### config.mk
export PLATFORM = asap7
export DESIGN_NAME = n64_read_response
export DESIGN_NICKNAME = d
export VERILOG_FILES = /design/src/rtl/n64_pkg.sv /design/src/rtl/n64_line_sync.sv /design/src/rtl/n64_read_response.sv
export SDC_FILE = /design/constraint.sdc
export NUM_CORES = 1
export LEC_CHECK = 0
export CAP_MARGIN = 10
export CORE_MARGIN = 1
export CORE_UTILIZATION = 40
export CORNER = WC
export DETAILED_ROUTE_END_ITERATION = 10
export DONT_BUFFER_PORTS = 1
export REMOVE_ABC_BUFFERS = 1
export SYNTH_ARGS = -nofsm -noshare
export SYNTH_HDL_FRONTEND = slang
export SYNTH_SLANG_ARGS = --single-unit
### constraint.sdc
# times in ps, capacitances in fF
create_clock -name clk -period 1588 [get_ports clk]
set_input_delay 158.8 -clock clk [delete_from_list [all_inputs] [get_ports clk]]
set_output_delay 158.8 -clock clk [all_outputs]
set_load 0.5 [all_outputs]
### src/rtl/n64_pkg.sv
`default_nettype none
// +-------------------------------------------------------------------------+
// | n64_pkg : shared N64 line timing and reader FSM state encoding           |
// | Rev 1.0 : initial release                                               |
// +-------------------------------------------------------------------------+
package n64_pkg;

  localparam int c_CLKS_PER_US  = 100;
  // Writer bit cell: START low, DATA phase, STOP high; the reader samples mid-DATA.
  localparam int c_WR_START_CNT = 1 * c_CLKS_PER_US;
  localparam int c_WR_DATA_CNT  = 2 * c_CLKS_PER_US;
  localparam int c_WR_STOP_CNT  = 1 * c_CLKS_PER_US;

  typedef enum logic [2:0] {
    IDLE        = 3'd0,
    WAIT_EDGE   = 3'd1,
    WAIT_SAMPLE = 3'd2,
    WAIT_STOP   = 3'd3,
    DONE        = 3'd4
  } state_t;

endpackage
`default_nettype wire

### src/rtl/n64_line_sync.sv
`default_nettype none
// +-------------------------------------------------------------------------+
// | n64_line_sync : 2-flop synchronizer with falling-edge detect            |
// | Rev 1.0 : initial release                                               |
// +-------------------------------------------------------------------------+
module n64_line_sync (
  input  logic clk,
  input  logic reset,
  input  logic data_in,
  output logic level,
  output logic fall
);

  logic r_meta;
  logic r_sync;
  logic r_prev;

  // Flops reset high to match the idle level of the open-drain line.
  always_ff @(posedge clk or posedge reset) begin
    if (reset) begin
      r_meta <= 1'b1;
      r_sync <= 1'b1;
      r_prev <= 1'b1;
    end else begin
      r_meta <= data_in;
      r_sync <= r_meta;
      r_prev <= r_sync;
    end
  end

  assign level = r_sync;
  assign fall  = r_prev & ~r_sync;

endmodule
`default_nettype wire

### src/rtl/n64_read_response.sv
`default_nettype none
// +-------------------------------------------------------------------------+
// | n64_read_response : captures the controller status reply by pulse timing|
// | Optional stop-bit check: define N64_RESP_STOP_CHECK_EN                   |
// | Rev 1.0 : initial release                                               |
// +-------------------------------------------------------------------------+
module n64_read_response
  import n64_pkg::*;
#(
  parameter int SAMPLE_PT     = c_WR_START_CNT + c_WR_DATA_CNT / 2,
  parameter int FIRST_TIMEOUT = 10 * c_CLKS_PER_US,
  parameter int BIT_TIMEOUT   = 3 * (c_WR_START_CNT + c_WR_DATA_CNT + c_WR_STOP_CNT) / 2,
  parameter int NUM_BITS      = 32
) (
  input  logic        clk,
  input  logic        reset,
  input  logic        data_in,
  input  logic        start,
  output logic [31:0] response,
  output logic        valid,
  output logic        busy,
  output logic        timeout_err
);

  logic        w_level;
  logic        w_fall;
  logic [9:0]  w_edge_limit;

  state_t      r_state;
  logic [9:0]  r_cnt;
  logic [5:0]  r_bit_idx;
  logic [31:0] r_shift;

  n64_line_sync u_line_sync (
    .clk     (clk),
    .reset   (reset),
    .data_in (data_in),
    .level   (w_level),
    .fall    (w_fall)
  );

  // The controller gets a longer window to begin answering than between bits.
  assign w_edge_limit = (r_bit_idx == 6'd0) ? 10'(FIRST_TIMEOUT - 1) : 10'(BIT_TIMEOUT - 1);

  always_ff @(posedge clk or posedge reset) begin
    if (reset) begin
      r_state     <= IDLE;
      r_cnt       <= 10'd0;
      r_bit_idx   <= 6'd0;
      r_shift     <= 32'd0;
      response    <= 32'd0;
      valid       <= 1'b0;
      busy        <= 1'b0;
      timeout_err <= 1'b0;
    end else begin
      valid       <= 1'b0;
      timeout_err <= 1'b0;
      r_cnt       <= r_cnt + 10'd1;
      case (r_state)
        IDLE: begin
          r_cnt <= 10'd0;
          if (start) begin
            r_bit_idx <= 6'd0;
            r_shift   <= 32'd0;
            busy      <= 1'b1;
            r_state   <= WAIT_EDGE;
          end
        end
        WAIT_EDGE, WAIT_STOP: begin
          if (w_fall) begin
            r_cnt   <= 10'd0;
            r_state <= (r_state == WAIT_STOP) ? DONE : WAIT_SAMPLE;
          end else if (r_cnt == w_edge_limit) begin
            timeout_err <= 1'b1;
            busy        <= 1'b0;
            r_state     <= IDLE;
          end
        end
        WAIT_SAMPLE: begin
          // Falls before the sample point are glitches and deliberately ignored.
          if (r_cnt == 10'(SAMPLE_PT - 1)) begin
            r_shift   <= {r_shift[30:0], w_level};
            r_bit_idx <= r_bit_idx + 6'd1;
            r_cnt     <= 10'd0;
            if (r_bit_idx == 6'(NUM_BITS - 1)) begin
`ifdef N64_RESP_STOP_CHECK_EN
              r_state <= WAIT_STOP;
`else
              r_state <= DONE;
`endif
            end else begin
              r_state <= WAIT_EDGE;
            end
          end
        end
        DONE: begin
          response <= r_shift;
          valid    <= 1'b1;
          busy     <= 1'b0;
          r_state  <= IDLE;
        end
        default: begin
          busy    <= 1'b0;
          r_state <= IDLE;
        end
      endcase
    end
  end

endmodule
`default_nettype wire

* After elaboration in Yosys (flattened, before gate mapping)
Index checks and enable logic that the tools add are counted.
** Storage, ports and cells
- Bits of input ports :: 4
- Register bits :: 89
- Output and inout port bits :: 35
- Word-level logic and storage cells :: 60
** Operators by class
- Bitwise gates (word level) :: 3
- Equal/unequal tests :: 12
- Reduce and logical (&&, ||, !) cells :: 7
- Add/subtract/negate cells :: 2
- Multiplexer cells :: 25
** Operators by type and width (count)
- two-way mux 32 bit :: 2
- one-hot mux 32 bit (2 select lines) :: 1
- one-hot mux 10 bit (3 select lines) :: 1
- two-way mux 10 bit :: 2
- two-way mux 3 bit :: 6
- two-way mux 6 bit :: 2
- one-hot mux 6 bit (2 select lines) :: 1
- adder 10 x 1 -> 10 bit (second input constant) :: 1
- == test 10 bit :: 1
- == test 10 x 8 -> 1 bit (second input constant) :: 1
- two-way mux 9 bit :: 1
- one-hot mux 3 bit (3 select lines) :: 1
- != test 2 bit (second input constant) :: 4
- two-way mux 1 bit :: 7
- adder 6 x 1 -> 6 bit (second input constant) :: 1
- == test 3 x 2 -> 1 bit (second input constant) :: 2
- == test 6 x 5 -> 1 bit (second input constant) :: 1
- logical NOT 6 bit :: 1
- AND reduction 3 bit :: 2
- AND reduction 4 bit :: 1
- == test 3 x 1 -> 1 bit (second input constant) :: 1
- == test 3 bit (second input constant) :: 1
- logical NOT 3 bit :: 1
- != test 3 x 2 -> 1 bit (second input constant) :: 1
- other kinds (5) :: 6

* Longest topological paths before layout
- Depth in word-level cells :: 6
- Depth in mapped cells :: 7
- Gate-level depth less buffers :: 5

* By module
From an unflattened synthesis, not the netlist that was laid out.
** Second synthesis, totals
- Cells, all modules :: 347
- Area, all modules :: 57.649 µm²
** By module, submodules not included
- n64_read_response :: cells each 339, area an instance 56.148 µm², times used 1, sequential area each 32.601 µm²
- n64_line_sync :: cells each 8, area an instance 1.502 µm², times used 1, sequential area each 1.137 µm²

* Worst setup path before layout
No wires, ideal clock.
- Kind :: register -> register
- Start :: register r_cnt[0]
- End :: register r_cnt[9]
- Arrival :: 398.8 ps
- Path buffers :: 0
- Setup slack :: 1155.9 ps
- Required time :: 1554.7 ps
- Cell stages (with the launch flop) :: 6
- Cells stage by stage :: DFFASRHQNx1 > OR5x1 > OR3x1 > OR3x1 > XOR2x2 > AND2x4
** Between the ends
- Longest elaborated chain between the ends :: 3
- Elaborated cells on any way between the ends :: 5
- Classes of those cells :: add/sub (1); eq/ne (1); mux (3)
** RTL lines
- start, declared :: RTL line n64_read_response.sv:30 : logic [9:0] r_cnt;
- start signal, assigned :: RTL line n64_read_response.sv:58 : r_cnt <= r_cnt + 10'd1;
- adder 10 x 1 -> 10 bit or == test 10 x 8 -> 1 bit (tied branches) :: RTL line n64_read_response.sv:58, n64_read_response.sv:81
- two-way mux 10 bit, on equally long branches :: RTL line n64_read_response.sv:81, n64_read_response.sv:70
- one-hot mux 10 bit (3 select lines) * :: RTL line n64_read_response.sv:59 : case (r_state)
Mark *: on every way between the ends. The rest lies on a longest branch, timed or not.
A chain may end at the register's enable or synchronous reset.

* Worst setup path in the final report
- Start :: register r_cnt[7]
- End :: register r_bit_idx[2]
** Between the ends
- Longest elaborated chain between the ends :: 3
** RTL lines
- == test 10 x 8 -> 1 bit :: RTL line n64_read_response.sv:81 : if (r_cnt == 10'(SAMPLE_PT - 1)) begin
- != test 2 bit (no line)
- AND reduction 3 bit (no line)
- end signal, assigned :: RTL line n64_read_response.sv:83 : r_bit_idx <= r_bit_idx + 6'd1;
- end, declared :: RTL line n64_read_response.sv:31 : logic [5:0] r_bit_idx;
No other way between the ends.

==> impl_metrics.csv <==
group,metric,value,unit
grt,busiest_layer,"M2",
clock_network,cts_setup_buffers,0,
yosys,synth_area,57.4,µm²
die,die_y,14.0,µm
yosys,synth_fa_ha_area_share,0,%
yosys,synth_comb_area_leader,"compound AO/OA/AOI/OAI gates",
clock_network,cts_root_buffer,"BUFx4",
yosys,synth_area_per_cell,0.166,µm²
yosys,synth_compound_area_share,18.1,%
pwr,switchingPower,0.0000413,W
yosys,synthCells,345,
drt,finalWirelength,874,µm
clock_network,clk_pin_slew,41,ps
yosys,synth-simple-area-share,15.5,%
pwr,p_int,0.0000813,W
sta,skew,7.33,ps
clock_network,clkLatencyLatePin,96,ps
yosys,synth_flop_cell,"DFFASRHQNx1",
sta,grt_setup_unrepaired,"no",
drt,final_antenna_net_count,0,
grt,grt_pass1_vias,3005,
grt,grtUsageTotal,5.82,%
worst_setup_path,critPathRequiredTime,1656,ps
grt,grt_use_m4,2.84,%
drt,wl_per_cell,1.67,µm
sta,worst_slew_pin_slew,261,ps
yosys,synthArstFlopShare,100,%
yosys,synth_seq_cells,89,
clock_network,tritoncts,"done",
drt,post-route-drc-count,0,
pwr,p_per_area,1910,nW/µm²
yosys,synth-xor-area-share,0.838,%
sta,fin_tns_setup,0,ps
clock_network,cts_max_path_buffers,2,
sta,relSlewSlack,18.3,%
drt,viasPerCell,6.35,
final_layout,antenna_cells,0,
die,placementRows,44,
grt,m3_usage,11.4,%
run,drv_cap,0,
drt,firstDrtPassIters,3,
clock_network,cts.sinks,89,
pwr,ir_worst_vdd,467,µV
die,core,142,µm²
die,dieArea,195,µm²
placed_design,port_buffers,0,
final_layout,final_cell_mix,"DFFASRHQNx1 (89), TIEHIx1 (89), INVx1 (48)",
worst_setup_path,criticalPathCategory,"flip-flop to flip-flop",
final_layout,drive_gt1_share,18.0,%
pwr,p_sw_share,33.5,%
yosys,yosysWarnings,1,
placed_design,place.gp.congestion,0.526,
sta,drv_slew,0,
worst_setup_path,crit_arrival,652,ps
pwr,p_seq_share,45.4,%
die,start_util,40.5,%
grt,grt_pass1_wl,1460,µm
pwr,pwr-share-comb,28.2,%
sta,fin_crit,584,ps
final_layout,syn2layout_area_growth,12.4,%
die,ios,39,
hold_path,hp-class,"input pin to flip-flop",
clock_network,cts-resized-gates,0,
drt,vias,3315,
clock_network,numCtsBuffers,9,
clock_network,ctsHtreeMaxLevel,3,
sta,clock.fmax,1710,MHz
clock_network,hold_buffers,0,
yosys,synth_cell_types,31,
sta,fin_crit_sh,36.8,%
worst_setup_path,critPathMaxFanout,25,
placed_design,hpwl,596,µm
outcome,outcome,"finished clean",
grt,grt_max_degree,66,
placed_design,placed_area,62.6,µm²
worst_setup_path,cp-end-kind,"flip-flop",
final_layout,final_cell_area,64.5,µm²
grt,use_m2,12.9,%
sta,setup_violations,0,
die,die_x,14.0,µm
final_layout,nets,433,
pwr,p_clk_share,26.4,%
pwr,cellLeakagePower,546,nW
worst_setup_path,cp-start-kind,"flip-flop",
yosys,ys_seq_area_share,58.8,%
grt,overflow,0,
drt,first_iter_violations,84,
sta,hold_viol,0,
power groups by stage:
stage	Combinational, W	Sequential (W)	Clock (W)
after global routing	0.0000372	0.0000564	0.0000350
after detailed placement	0.0000351	0.0000572	0
final	0.0000348	0.0000559	0.0000325
after global placement	0.0000348	0.0000571	0
after floorplan	0.0000313	0.0000567	0
after CTS	0.0000353	0.0000559	0.0000334
final cells by class:
type,count,area [µm²]
Clock buffer,12,1.47
Clock inverter,4,0.408
Fill cell,731,77.3
Inverter,50,2.25
Multi-Input combinational cell,186,19.8
Sequential cell,89,33.7
Tap cell,88,2.57
Tie cell,89,3.89
Timing Repair Buffer,4,0.335
cell usage after synthesis (all sizes together), types with 2 or more instances:
cell type,number,area (µm²)
AND2,8,0.758
AND3,12,1.05
AND4,4,0.408
AND5,3,0.350
AO21,14,1.25
AO32,2,0.233
BUF,19,1.59
DFFASRHQN,89,33.7
INV,50,2.20
NAND2,45,3.94
NOR2,5,0.437
OA21,34,3.47
OAI21,3,0.350
OAI22,32,4.67
OR2,5,0.437
OR3,5,0.437
OR4,3,0.306
OR5,3,0.350
XOR2,2,0.321
stage by stage:
stage / util (%) / setup slack (ps) / power, W / hold WS, ps / std cells
2_1_floorplan: - / 881 / 0.0000880 / 67.2 / 414
5_1_grt: 45.5 / 990 / 0.000129 / 19.7 / 522
3_3_place_gp: 44.2 / 1015 / 0.0000919 / 68.4 / 506
4_1_cts: 45.5 / 1004 / 0.000125 / 26.4 / 522
6_report: 45.5 / 1004 / 0.000123 / 31.0 / 522
3_5_place_dp: 44.2 / 1008 / 0.0000923 / 69.1 / 506
worst max-delay path, stage by stage (launching register included):
cell and delay (ps):
DFFASRHQNx1 129, NOR2x1 25, AND5x1 94, AO21x2 88
BUFx2 126, AO21x1 49, OA211x2 39
logic make-up after synthesis:
family                    Yosys count
and+or+nand+nor                    95
buffers and inverters              69
AOI/OAI and AO/OA                  88
DFF                                89
xor gates and xnor gates            3
other                               1
metal layers:
layer / up-vias / wire (µm)
M4: 29 / 65
M2: 1930 / 344
M7: - / 0
M3: 130 / 441
M1: 1226 / -
M5: 0 / 22
M6: 0 / 0
path summary, 6_finish.rpt:
kind                               startpoint            endpoint  slack (ps)  cells past startpoint
max                                  r_cnt[7]        r_bit_idx[2]        1004                      6
min                                   data_in  u_line_sync.r_meta          31                      0
max reg2reg                          r_cnt[7]        r_bit_idx[2]        1004                      6
min reg2reg                u_line_sync.r_meta   u_line_sync.level          68                      1
max in group asynchronous               reset         r_shift[17]        1319                      2
min in group asynchronous               reset         response[0]          74                      1
sequential cells by signal (all words and copies together), names as in the netlist:
name                flops
busy                    1
response               32
timeout_err             1
u_line_sync.r_prev      1
valid                   1
r_bit_idx               6
r_cnt                  10
r_shift                32
r_state                 3
u_line_sync.r_meta      1
u_line_sync.level       1
Power figures use the tool's default switching activity.
